<file path="config.mk">
export PLATFORM = ihp-sg13g2
export DESIGN_NAME = ex_mul_unit
export DESIGN_NICKNAME = d
export VERILOG_FILES = /design/src/rtl/ex_mul_unit_pkg.sv /design/src/rtl/ex_mul_unit.sv
export SDC_FILE = /design/constraint.sdc
export NUM_CORES = 1
export LEC_CHECK = 0
export BUFFER_PORTS_ARGS = -buffer_cell sg13g2_buf_2
export CAP_MARGIN = 20
export CORE_ASPECT_RATIO = 1.5
export CORE_MARGIN = 20
export CORE_UTILIZATION = 40
export DETAILED_ROUTE_END_ITERATION = 12
export PLACE_DENSITY = 0.6
export SLEW_MARGIN = 20
export SYNTH_ARGS = -nofsm -noshare
export SYNTH_HDL_FRONTEND = slang
export SYNTH_SLANG_ARGS = --single-unit
</file>
<file path="constraint.sdc">
create_clock -name clk -period 4.1 [get_ports clk]
set_input_delay 0 -clock clk [delete_from_list [all_inputs] [get_ports clk]]
set_output_delay 0 -clock clk [all_outputs]
set_load 0.1 [all_outputs]
</file>
<file path="src/rtl/ex_mul_unit_pkg.sv">
// ex_mul_unit_pkg
//   Shared constants for the EX-stage iterative multiplier: FSM state
//   encoding, default operand width and register-index width.
package ex_mul_unit_pkg;

    localparam logic [1:0] MUL_IDLE = 2'd0;
    localparam logic [1:0] MUL_BUSY = 2'd1;
    localparam logic [1:0] MUL_DONE = 2'd2;

    localparam int MUL_WIDTH = 32;
    localparam int REG_IDX_W = 5;

endpackage

</file>
<file path="src/rtl/ex_mul_unit.sv">
// ex_mul_unit
//   Iterative shift-add multiplier sitting in EX behind the forwarding unit.
//   A MUL is accepted from IDLE, runs exactly WIDTH shift-add iterations in
//   BUSY while holding the front of the pipeline with mul_stall, then
//   presents the low WIDTH bits of the product for one cycle in DONE.
//
// Ports
//   clk                  in   clock, all state on rising edge
//   reset                in   synchronous active-high reset
//   mul_req_ID_EX_OUT    in   instruction in EX is a MUL
//   fwS1_data            in   forwarded multiplicand
//   fwS2_data            in   forwarded multiplier
//   rgD_index_ID_EX_OUT  in   destination register of the MUL in EX
//   flush                in   kill the instruction in EX
//   mul_stall            out  freeze PC, IF/ID, ID/EX; bubble into EX/M
//   mul_done             out  result valid this cycle
//   mul_result           out  low WIDTH bits of the product
//   mul_rgD_index        out  destination index latched at accept
//   mul_writeRg          out  register write enable (same as mul_done)
module ex_mul_unit
    import ex_mul_unit_pkg::*;
#(
    parameter int WIDTH = MUL_WIDTH
) (
    input  logic                 clk,
    input  logic                 reset,
    input  logic                 mul_req_ID_EX_OUT,
    input  logic [WIDTH-1:0]     fwS1_data,
    input  logic [WIDTH-1:0]     fwS2_data,
    input  logic [REG_IDX_W-1:0] rgD_index_ID_EX_OUT,
    input  logic                 flush,
    output logic                 mul_stall,
    output logic                 mul_done,
    output logic [WIDTH-1:0]     mul_result,
    output logic [REG_IDX_W-1:0] mul_rgD_index,
    output logic                 mul_writeRg
);

    localparam int              CNT_W    = $clog2(WIDTH);
    localparam logic [CNT_W-1:0] CNT_LAST = CNT_W'(WIDTH - 1);

    logic [1:0]           state_reg, state_next;
    logic [WIDTH-1:0]     a_reg, b_reg, acc_reg;
    logic [CNT_W-1:0]     cnt_reg;
    logic [REG_IDX_W-1:0] rd_reg;
    logic                 accept;

    assign accept = (state_reg == MUL_IDLE) && mul_req_ID_EX_OUT && !flush;

    // Flush kills whatever is in EX, so it wins over every state.
    // DONE always returns to IDLE: the MUL that produced the result is still
    // visible on mul_req_ID_EX_OUT in that cycle and must not restart.
    always_comb begin
        state_next = state_reg;
        if (flush) begin
            state_next = MUL_IDLE;
        end else begin
            case (state_reg)
                MUL_IDLE: if (accept) state_next = MUL_BUSY;
                MUL_BUSY: if (cnt_reg == CNT_LAST) state_next = MUL_DONE;
                MUL_DONE: state_next = MUL_IDLE;
                default:  state_next = MUL_IDLE;
            endcase
        end
    end

    always_ff @(posedge clk) begin
        if (reset) begin
            state_reg <= MUL_IDLE;
            a_reg     <= '0;
            b_reg     <= '0;
            acc_reg   <= '0;
            cnt_reg   <= '0;
            rd_reg    <= '0;
        end else begin
            state_reg <= state_next;
            if (accept) begin
                // Operands are captured here because the forwarded values
                // may change while the pipeline is stalled.
                a_reg   <= fwS1_data;
                b_reg   <= fwS2_data;
                rd_reg  <= rgD_index_ID_EX_OUT;
                acc_reg <= '0;
                cnt_reg <= '0;
            end else if (state_reg == MUL_BUSY && !flush) begin
                // Fixed WIDTH iterations; no early exit when b runs out of ones.
                if (b_reg[0]) acc_reg <= acc_reg + a_reg;
                a_reg   <= a_reg << 1;
                b_reg   <= b_reg >> 1;
                cnt_reg <= cnt_reg + 1'b1;
            end
        end
    end

    // Stall is combinational so the accepting cycle already freezes the front end.
    assign mul_stall     = !flush && (accept || state_reg == MUL_BUSY);
    assign mul_done      = !flush && (state_reg == MUL_DONE);
    assign mul_writeRg   = mul_done;
    assign mul_result    = acc_reg;
    assign mul_rgD_index = rd_reg;

endmodule

</file>
==> summary.md, run 1 <==
| Metric | Value |
|---|---|
| Top Ports | 113 |
| Core box area | 29,100 sq um |
| Clock Latency Late Sink | 300 ps |
| Library cells used by synthesis | 36 |
| Initial DRC count | 311 |
| Area of the multi-input gates | 5650 sq um |
| WP data arrival | 2660 ps |
| Final hold vios | 0 |
| Max-fanout violation count | 1 |
| Syn. warnings | 1 |
| Root buffer cell | buf_8 |
| Mapped cell area | 11,800 sq um |
| Worst slew pin tran | 432 ps |
| Worst R2R End | mul_result[31]$_SDFFE_PP0P_ |
| Finished Cell Area | 15,200 sq um |
| CTS sink count | 108 |
| Main synth FF type | dfrbpq_1 |
| Most frequent cells in the layout | 112 x buf_2, 108 x dfrbpq_1, 108 x tiehi, 104 x nand2_1, 95 x nor2_1 |
| Final WL | 24,800 microns |
| ANT cells | 0 |
| Max_cap viols | 0 |
| R2R cell count | 11 |
| Number of post-CTS setup repair buffers | 0 |
| Routability cong. | 0.524 |
| Post-DP HPWL | 18,900 microns |
| Slew margin rel. | 0.828 |
| CP bufs+invs | 0 |
| Status | finished with violations |
| CP Class | reg -> reg |
| Share of post-route cells with drive strength above 1 | 0.130 |
| Crit path max-delay family | compound AO/OA/AOI/OAI gates |
| CP max-delay cell | a221oi_1 |
| Post-synthesis sequential area ratio | 0.447 |
| Worst Skew | 8.10 ps |
| Setup TNS Final | 0 ps |
| DR pass1 iterations | 5 |
| Metal3 wire length | 9870 microns |
| Failing checks | fanout limit |
| CP Launch Type | register |
| Placed insts | 995 |
| Drt drc | 0 |
| Grt ovf | 0 |
| CP peak stage delay | 400 ps |
| WHS Endpoint | mul_result[7]$_SDFFE_PP0P_ |
| Final Hold Slack | 34.7 ps |
| Reg-to-reg setup timing slack | 1620 ps |
| Post-synthesis cell count | 790 |
| RR Startpoint | mul_result[2]$_SDFFE_PP0P_ |
| Filler instances | 1,721 |
| Vias | 6,051 |
| Final Util | 0.522 |
| Max clock buf depth | 2 |
| H-tree levels | 4 |
| CP Cell Sequence | a22oi_1 > o21ai_1 > a221oi_1 > a21o_2 > a221oi_1 > a21o_2 > a221oi_1 > or4_1 > a21oi_1 > o21ai_1 > mux2_1 |
| Fmax achieved | 0.403 GHz |
| Final Max Tran Viols | 0 |
| Worst endpoint required time | 4280 ps |
| CTS tree | built |
| WL Metal4 | 532 microns |
| Crit. End Element | register |
| Starting Density | 0.406 |
| RSZ-0062 raised after global routing | no |
| Cell taking the most area after synthesis | dfrbpq_1 |
| Final Non-Filler Cells | 1,086 |
| Top cells by area, synth | dfrbpq_1 45%, a21oi_1 7.1%, a22oi_1 6.4% |
| Worst vdd ir | 3280 uV |
| Hold Crit Class | in -> reg |
| Leakage | 947 nW |
| Final setup viols | 0 |
| Cell mode on critical path | a221oi_1 |
| Layout area overhead | 28.4% |
| Vias in the first global route | 6,152 |
| Die X | 180 microns |
| Post-synthesis sequential element count | 108 |
| Placed Area | 13,300 sq um |
| Post-Syn Area per Cell | 15.0 sq um |
| FP Rows | 55 |
| Min-delay src | reset |
| Initial antenna violation count | 0 |
| Hold depth | 3 |
| Routed vias/inst | 5.57 |
| WL per Instance | 22.8 microns |
| Die area | 45,200 sq um |
| Final Cycle Share | 0.604 |
| CP Max Fanout | 7 |
| Largest net degree at the start of global routing | 17 |
| Total Routing Usage GR | 0.0756 |
| Wl on Metal2 | 14,300 microns |
| Reg area | 5290 sq um |
| Port bufs | 112 |
| Synth top area share | 0.447 |
| Die Span Y | 251 microns |
| Num CTS Buffers | 17 |
| Nets@finish | 1,157 |
| Reg clk slew, reported paths | 30 ps |
| First-pass GRT wire length | 39,900 microns |
| Antenna viol nets, final | 0 |
| Power Density | 169 nW/um^2 |
| Min Clock Period, post-route | 2480 ps |
| Most common cell after layout, fill and taps aside | buf_2 |
| Tap cells | 0 |
## worst max path at each step
| stage | start | end | slack (ps) | depth (start not counted) |
|---|---|---|---|---|
| after floorplan | mul_result[0]$_SDFFE_PP0P_ | mul_result[31]$_SDFFE_PP0P_ | 1740 | 14 |
| after detailed placement | mul_result[2]$_SDFFE_PP0P_ | mul_result[31]$_SDFFE_PP0P_ | 1640 | 11 |
| final | mul_result[2]$_SDFFE_PP0P_ | mul_result[31]$_SDFFE_PP0P_ | 1620 | 11 |
| after CTS | mul_result[2]$_SDFFE_PP0P_ | mul_result[31]$_SDFFE_PP0P_ | 1620 | 11 |
| after global placement | a_reg[2]$_SDFFE_PP0P_ | mul_result[31]$_SDFFE_PP0P_ | 1690 | 11 |
| after global routing | a_reg[2]$_SDFFE_PP0P_ | mul_result[30]$_SDFFE_PP0P_ | 1360 | 11 |
## timing repair
action / in CTS / in global routing
endpoints found under the setup margin: 0 / 0
resized for setup: 0 / 0
hold buffers: 70 / 0
endpoints found under the hold margin: 69 / 0
## cells in the mapped netlist (all sizes together) (8+ instances only)
| library cell | n |
|---|---|
| dfrbpq | 108 |
| nand2 | 105 |
| nor2 | 97 |
| a21oi | 96 |
| buf | 73 |
| a22oi | 70 |
| xnor2 | 46 |
| o21ai | 38 |
| inv | 23 |
| nor3 | 18 |
| xor2 | 16 |
| and2 | 14 |
| nand3 | 14 |
| nand2b | 12 |
| a21o | 9 |
| or2 | 9 |
| nand4 | 8 |
## power by group
| group | switching [W] | internal [W] |
|---|---|---|
| Combinational | 0.0000959 | 0.0000886 |
| Sequential | 0.0000211 | 0.00147 |
| Clock | 0.000312 | 0.000587 |
| Total | 0.000429 | 0.00214 |
## layout make-up
cell class / instances / share of cell area
tie: 108 / 0.0516
inverter: 23 / 0.00823
clock buffer: 17 / 0.0493
sequential: 108 / 0.348
timing repair buffer: 241 / 0.170
clock inverter: 4 / 0.00143
multi-input combinational: 585 / 0.371
## routing by layer
| layer | global-route usage | up-vias | part of all wire |
|---|---|---|---|
| Metal1 | - | 3264 | - |
| Metal4 | 0 | 4 | 0.021 |
| Metal2 | 0.210 | 2658 | 0.58 |
| Metal5 | 0 | - | 0.0015 |
| Metal3 | 0.106 | 125 | 0.40 |
## worst register-to-register path, stage delays in order, from the launching register on
cell      delay [ps]
dfrbpq_1         230
a22oi_1          110
o21ai_1          110
a221oi_1         400
a21o_2           240
a221oi_1         160
a21o_2           180
a221oi_1         370
or4_1            230
a21oi_1           60
o21ai_1          110
mux2_1           180
## metrics by stage
stage,total power (W),setup slack [ps]
2_1_floorplan,0.00160,1740
3_3_place_gp,0.00164,1690
3_5_place_dp,0.00164,1640
4_1_cts,0.00260,1620
5_1_grt,0.00266,1360
6_report,0.00257,1620
## cell families after synthesis
family	count (synthesis)	share of synthesized area
flops	108	0.447
mux	4	0.00613
other cells	1	0.000613
xor+xnor	62	0.0760
buf+inv	96	0.0757
compound gates	219	0.186
simple gates	300	0.209
Power figures use the tool's default switching activity.
==> inputs of run 2 (changes only) <==
Clock period 4.1 ns to 2.5 ns, I/O delays scaled along.
==> summary.md, run 2 (synthesis results as in run 1) <==
| Metric | Value |
|---|---|
| Slew margin rel. | 0.857 (+0.0288) |
| Max clock buf depth | 2 (unchanged) |
| Top Ports | 113 (unchanged) |
| Root buffer cell | buf_8 |
| Most common cell after layout, fill and taps aside | buf_2 |
| Layout area overhead | 28.8% |
| Num CTS Buffers | 17 (unchanged) |
| Post-CTS sizing | 0 (unchanged) |
| Hold Crit Class | in -> reg |
| Grt ovf | 0 (unchanged) |
| CP max-delay cell | dfrbpq_1 |
| Final Non-Filler Cells | 1,091 (+0.46%) |
| Vias in the first global route | 6,130 (-0.36%) |
| Setup TNS Final | 0 ps (unchanged) |
| FP Rows | 55 (unchanged) |
| Crit path max-delay family | simple AND/OR/NAND/NOR gates |
| Antenna viol nets, final | 0 (unchanged) |
| Final WL | 25,600 microns (+3.4%) |
| Max_cap viols | 0 (unchanged) |
| Vias | 6,063 (+0.20%) |
| CP bufs+invs | 2 (+2) |
| Post-DP HPWL | 19,300 microns (+2.0%) |
| WL per Instance | 23.5 microns (+2.9%) |
| CTS tree | built |
| Final Max Tran Viols | 0 (unchanged) |
| Reg clk slew, reported paths | 30 ps (about the same) |
| H-tree levels | 4 (unchanged) |
| Routed vias/inst | 5.56 (-0.26%) |
| Drt drc | 0 (unchanged) |
| Final hold vios | 0 (unchanged) |
| Worst slew pin tran | 360 ps (-72.3 ps) |
| Failing checks | fanout limit |
| RSZ-0062 raised after global routing | no |
| Initial DRC count | 259 (-17%) |
| CP peak stage delay | 270 ps (-130 ps) |
| Core box area | 29,100 sq um (unchanged) |
| Port bufs | 112 (unchanged) |
| Worst Skew | 5.79 ps (-2.30 ps) |
| First-pass GRT wire length | 40,600 microns (+1.8%) |
| Finished Cell Area | 15,300 sq um (+0.32%) |
| Status | finished with violations |
| Power Density | 278 nW/um^2 (+64%) |
| WP data arrival | 2370 ps (-290 ps) |
| Clock Latency Late Sink | 300 ps (about the same) |
| Worst endpoint required time | 2680 ps (-1600 ps) |
| Routability cong. | 0.528 (+0.76%) |
| Leakage | 947 nW (about the same) |
| Fmax achieved | 0.458 GHz (+13%) |
| Max-fanout violation count | 1 (unchanged) |
| Placed insts | 999 (+0.40%) |
| Starting Density | 0.406 (unchanged) |
| CTS sink count | 108 (unchanged) |
| CP Max Fanout | 7 (unchanged) |
| Final setup viols | 0 (unchanged) |
| Die area | 45,200 sq um (unchanged) |
| DR pass1 iterations | 4 (-1) |
| Placed Area | 13,300 sq um (+0.30%) |
| CP Launch Type | register |
| Die Span Y | 251 microns (unchanged) |
| Total Routing Usage GR | 0.0776 (+0.00207) |
| ANT cells | 0 (unchanged) |
| Min Clock Period, post-route | 2180 ps (-294 ps) |
| CP Cell Sequence | xnor2_1 > nor4_1 > nor3_1 > and4_1 > a221oi_1 > buf_2 > buf_1 > nand4_1 > nand4_1 > o21ai_1 > nand3_1 > a21oi_1 > mux2_1 |
| Final Cycle Share | 0.874 (+0.269) |
| Initial antenna violation count | 0 (unchanged) |
| Worst vdd ir | 4540 uV (+38%) |
| Die X | 180 microns (unchanged) |
| CP Class | reg -> reg |
| Share of post-route cells with drive strength above 1 | 0.133 (+0.00307) |
| Nets@finish | 1,162 (+0.43%) |
| Final Util | 0.523 (+0.00168) |
| Crit. End Element | register |
| Most frequent cells in the layout | 115 x buf_2, 108 x dfrbpq_1, 108 x tiehi, 104 x nand2_1, 95 x nor2_1 |
| Tap cells | 0 (unchanged) |
| Cell mode on critical path | nand4_1 |
| Largest net degree at the start of global routing | 17 (unchanged) |
==> run 2: changes by cell type in the layout (fill, tap and decap cells not counted) <==
cell   previous run  this run
buf_1            59        60
buf_2           112       115
buf_4             0         1
==> run 2: final timing paths <==
kind	from	endpoint	slack (ps)	cells past startpoint
max	a_reg[15]$_SDFFE_PP0P_	mul_result[23]$_SDFFE_PP0P_	320	13
min	flush	state_reg[1]$_SDFFE_PP0P_	110	5
max reg2reg	a_reg[15]$_SDFFE_PP0P_	mul_result[23]$_SDFFE_PP0P_	320	13
min reg2reg	b_reg[19]$_SDFFE_PP0P_	b_reg[19]$_SDFFE_PP0P_	300	2
==> run 2: where the power goes <==
part	internal (W)	switching, W
registers	0.00241	0.0000351
logic	0.000147	0.000159
clock network	0.000963	0.000534
==> run 2: what timing repair did <==
item	CTS	global route
setup endpoints to repair	0	3
hold buffers	70	0
hold endpoints to repair	69	0
setup buffers	0	1
==> run 2: cell type report <==
type	instances	area, sq um
Multi-Input combinational cell	585	5650
Inverter	23	125
Sequential cell	108	5290
Timing Repair Buffer	246	2640
Clock buffer	17	749
Clock inverter	4	21.8
Fill cell	1696	13900
Tie cell	108	784
==> run 2: metal layers <==
metal,track usage,routed length (microns)
Metal4,0.000304,368
Metal3,0.112,10400
Metal2,0.212,14800
Metal5,0,0
==> run 2: stage by stage <==
step | hold WS (ps) | total power (W) | setup WS, ps
after global routing | 118 | 0.00438 | 44.7
after floorplan | 106 | 0.00262 | 136
after detailed placement | 176 | 0.00270 | 210
after CTS | 82.1 | 0.00428 | 199
final | 105 | 0.00424 | 316
after global placement | 171 | 0.00270 | 309
==> run 2: worst register-to-register path, stage delays in order, from the launching register on <==
cell and delay, ps:
dfrbpq_1 270, xnor2_1 190, nor4_1 90, nor3_1 180, and4_1 200, a221oi_1 70
buf_2 120, buf_1 130, nand4_1 80, nand4_1 210, o21ai_1 160, nand3_1 100
a21oi_1 110, mux2_1 170
==> inputs of run 3 (changes only) <==
Settings changed: GPL_TIMING_DRIVEN set to 0.
==> summary.md, run 3 (synthesis results as in run 1) <==
| Metric | Value |
|---|---|
| ANT cells | 0 (unchanged) |
| Port bufs | 111 (-0.89%) |
| Initial DRC count | 206 (-20%) |
| Power Density | 268 nW/um^2 (-3.7%) |
| Root buffer cell | buf_8 |
| Die Span Y | 251 microns (unchanged) |
| Top Ports | 113 (unchanged) |
| FP Rows | 55 (unchanged) |
| Most common cell after layout, fill and taps aside | buf_2 |
| Max-fanout violation count | 1 (unchanged) |
| Setup TNS Final | 0 ps (unchanged) |
| Status | finished with violations |
| Metal3 wire length | 11,100 microns (+6.4%) |
| CTS tree | built |
| Vias in the first global route | 6,350 (+3.6%) |
| Hold Crit Class | in -> reg |
| Filler instances | 1,680 (-0.94%) |
| Final hold vios | 0 (unchanged) |
| Tap cells | 0 (unchanged) |
| Slew margin rel. | 0.889 (+0.0323) |
| WP data arrival | 2540 ps (+170 ps) |
| Worst endpoint required time | 2680 ps (about the same) |
| Crit. End Element | register |
| Final setup viols | 0 (unchanged) |
| Drt drc | 0 (unchanged) |
| Final WL | 27,600 microns (+7.6%) |
| DR pass1 iterations | 5 (+1) |
| Starting Density | 0.406 (unchanged) |
| Layout area overhead | 34.3% |
| Worst vdd ir | 4080 uV (-10%) |
| Initial antenna violation count | 0 (unchanged) |
| Most frequent cells in the layout | 115 x buf_2, 108 x tiehi, 106 x dfrbpq_1, 104 x nand2_1, 99 x buf_1 |
| Top Layer Used | Metal4 |
| Failing checks | fanout limit |
| Final Max Tran Viols | 0 (unchanged) |
| Largest net degree at the start of global routing | 17 (unchanged) |
| Max clock buf depth | 2 (unchanged) |
| Routability cong. | 0.521 (-1.4%) |
| Total Routing Usage GR | 0.0831 (+0.00544) |
| H-tree levels | 4 (unchanged) |
| Finished Cell Area | 15,900 sq um (+4.3%) |
| CTS sink count | 108 (unchanged) |
| WL Metal4 | 738 microns (+100%) |
| Antenna viol nets, final | 0 (unchanged) |
| Clock Latency Late Sink | 300 ps (about the same) |
| Core box area | 29,100 sq um (unchanged) |
| Final Cycle Share | 0.943 (+0.0693) |
| Fmax achieved | 0.424 GHz (-7.4%) |
| First-pass GRT wire length | 42,800 microns (+5.5%) |
| Pre-CTS setup slack | 28.8 ps (-181 ps) |
| WL per Instance | 24.0 microns (+2.4%) |
| Grt ovf | 0 (unchanged) |
| Max_cap viols | 0 (unchanged) |
| Setup ws final | 143 ps (-173 ps) |
| Num CTS Buffers | 17 (unchanged) |
| Share of post-route cells with drive strength above 1 | 0.146 (+0.0136) |
| CP Max Fanout | 8 (+1) |
| Reg clk slew, reported paths | 30 ps (about the same) |
| CP Launch Type | register |
| CP Class | reg -> reg |
| Nets@finish | 1,218 (+4.8%) |
| Die area | 45,200 sq um (unchanged) |
| Min Clock Period, post-route | 2360 ps (+173 ps) |
| Routed vias/inst | 5.51 (-0.77%) |
| Leakage | 917 nW (-3.1%) |
| Wl on Metal2 | 15,800 microns (+6.2%) |
| Vias | 6,325 (+4.3%) |
| Final Power | 0.00426 W (+0.40%) |
| Post-DP HPWL | 21,400 microns (+11%) |
| Worst Skew | 4.12 ps (-1.67 ps) |
| Die X | 180 microns (unchanged) |
| Worst slew pin tran | 279 ps (-81.0 ps) |
| Placed Area | 13,900 sq um (+4.5%) |
-- run 3: changes by cell type in the layout (fill, tap and decap cells not counted) --
cell	delta
dlygate4sd3_1	-1
buf_4	+7
a21oi_2	+1
dfrbpq_1	-2
nor2_1	-1
buf_8	+11
buf_1	+39
nor4_1	-1
nor2_2	+1
dfrbpq_2	+2
nor4_2	+1
a21oi_1	-1
-- run 3: repair_timing --
item,4_1_cts,5_1_grt
endpoints found under the setup margin,0,5
gates resized for setup,0,7
endpoints found under the hold margin,69,0
hold buffers,69,0
setup buffers,0,6
-- run 3: report_power, final --
group | switching (W) | internal (W) | total (W)
Combinational | 0.000189 | 0.000167 | 0.000356
Clock | 0.000516 | 0.000963 | 0.00148
Sequential | 0.0000194 | 0.00241 | 0.00243
-- run 3: final timing paths --
| kind | end | depth (start not counted) | slack [ps] | startpoint |
|---|---|---|---|---|
| setup / recovery | mul_result[31]$_SDFFE_PP0P_ | 16 | 140 | a_reg[13]$_SDFFE_PP0P_ |
| setup reg to reg | mul_result[31]$_SDFFE_PP0P_ | 16 | 140 | a_reg[13]$_SDFFE_PP0P_ |
| hold / removal | a_reg[17]$_SDFFE_PP0P_ | 3 | 80 | reset |
| hold reg to reg | b_reg[11]$_SDFFE_PP0P_ | 2 | 300 | b_reg[11]$_SDFFE_PP0P_ |
-- run 3: area by class of cell --
cell class | instances | area, sq um | area share
multi-input cells | 585 | 5670 | 0.356
clock inverters | 4 | 21.8 | 0.00137
inverters | 23 | 125 | 0.00787
repair buffers | 229 | 2490 | 0.157
clock buffers | 17 | 749 | 0.0471
flip-flops and latches | 108 | 5290 | 0.333
plain buffers | 73 | 771 | 0.0485
tie cells | 108 | 784 | 0.0493
-- run 3: worst max-delay path, cell delays in order, from the launching register on --
cell and delay, ps:
dfrbpq_1 180, buf_8 70, buf_2 120, xnor2_1 120, nor3_2 100, nand3_1 170, and4_1 130, a221oi_1 150
buf_4 130, buf_2 120, a21o_2 130, a221oi_1 90, buf_4 120, or4_1 220, and3_1 90, o21ai_1 110
mux2_1 180
-- run 3: routing by layer --
metal,vias to the layer above,global-route usage
Metal5,-,0
Metal4,0,0.00243
Metal3,101,0.117
Metal2,2820,0.228
Metal1,3404,-
-- run 3: through the flow --
step | cells | hold WS [ps] | util
2_1_floorplan | 897 | 106 | -
3_3_place_gp | 1008 | 172 | 0.468
3_5_place_dp | 1051 | 179 | 0.478
4_1_cts | 1141 | 83.4 | 0.543
5_1_grt | 1147 | 89.8 | 0.546
6_report | 1147 | 78.9 | 0.546
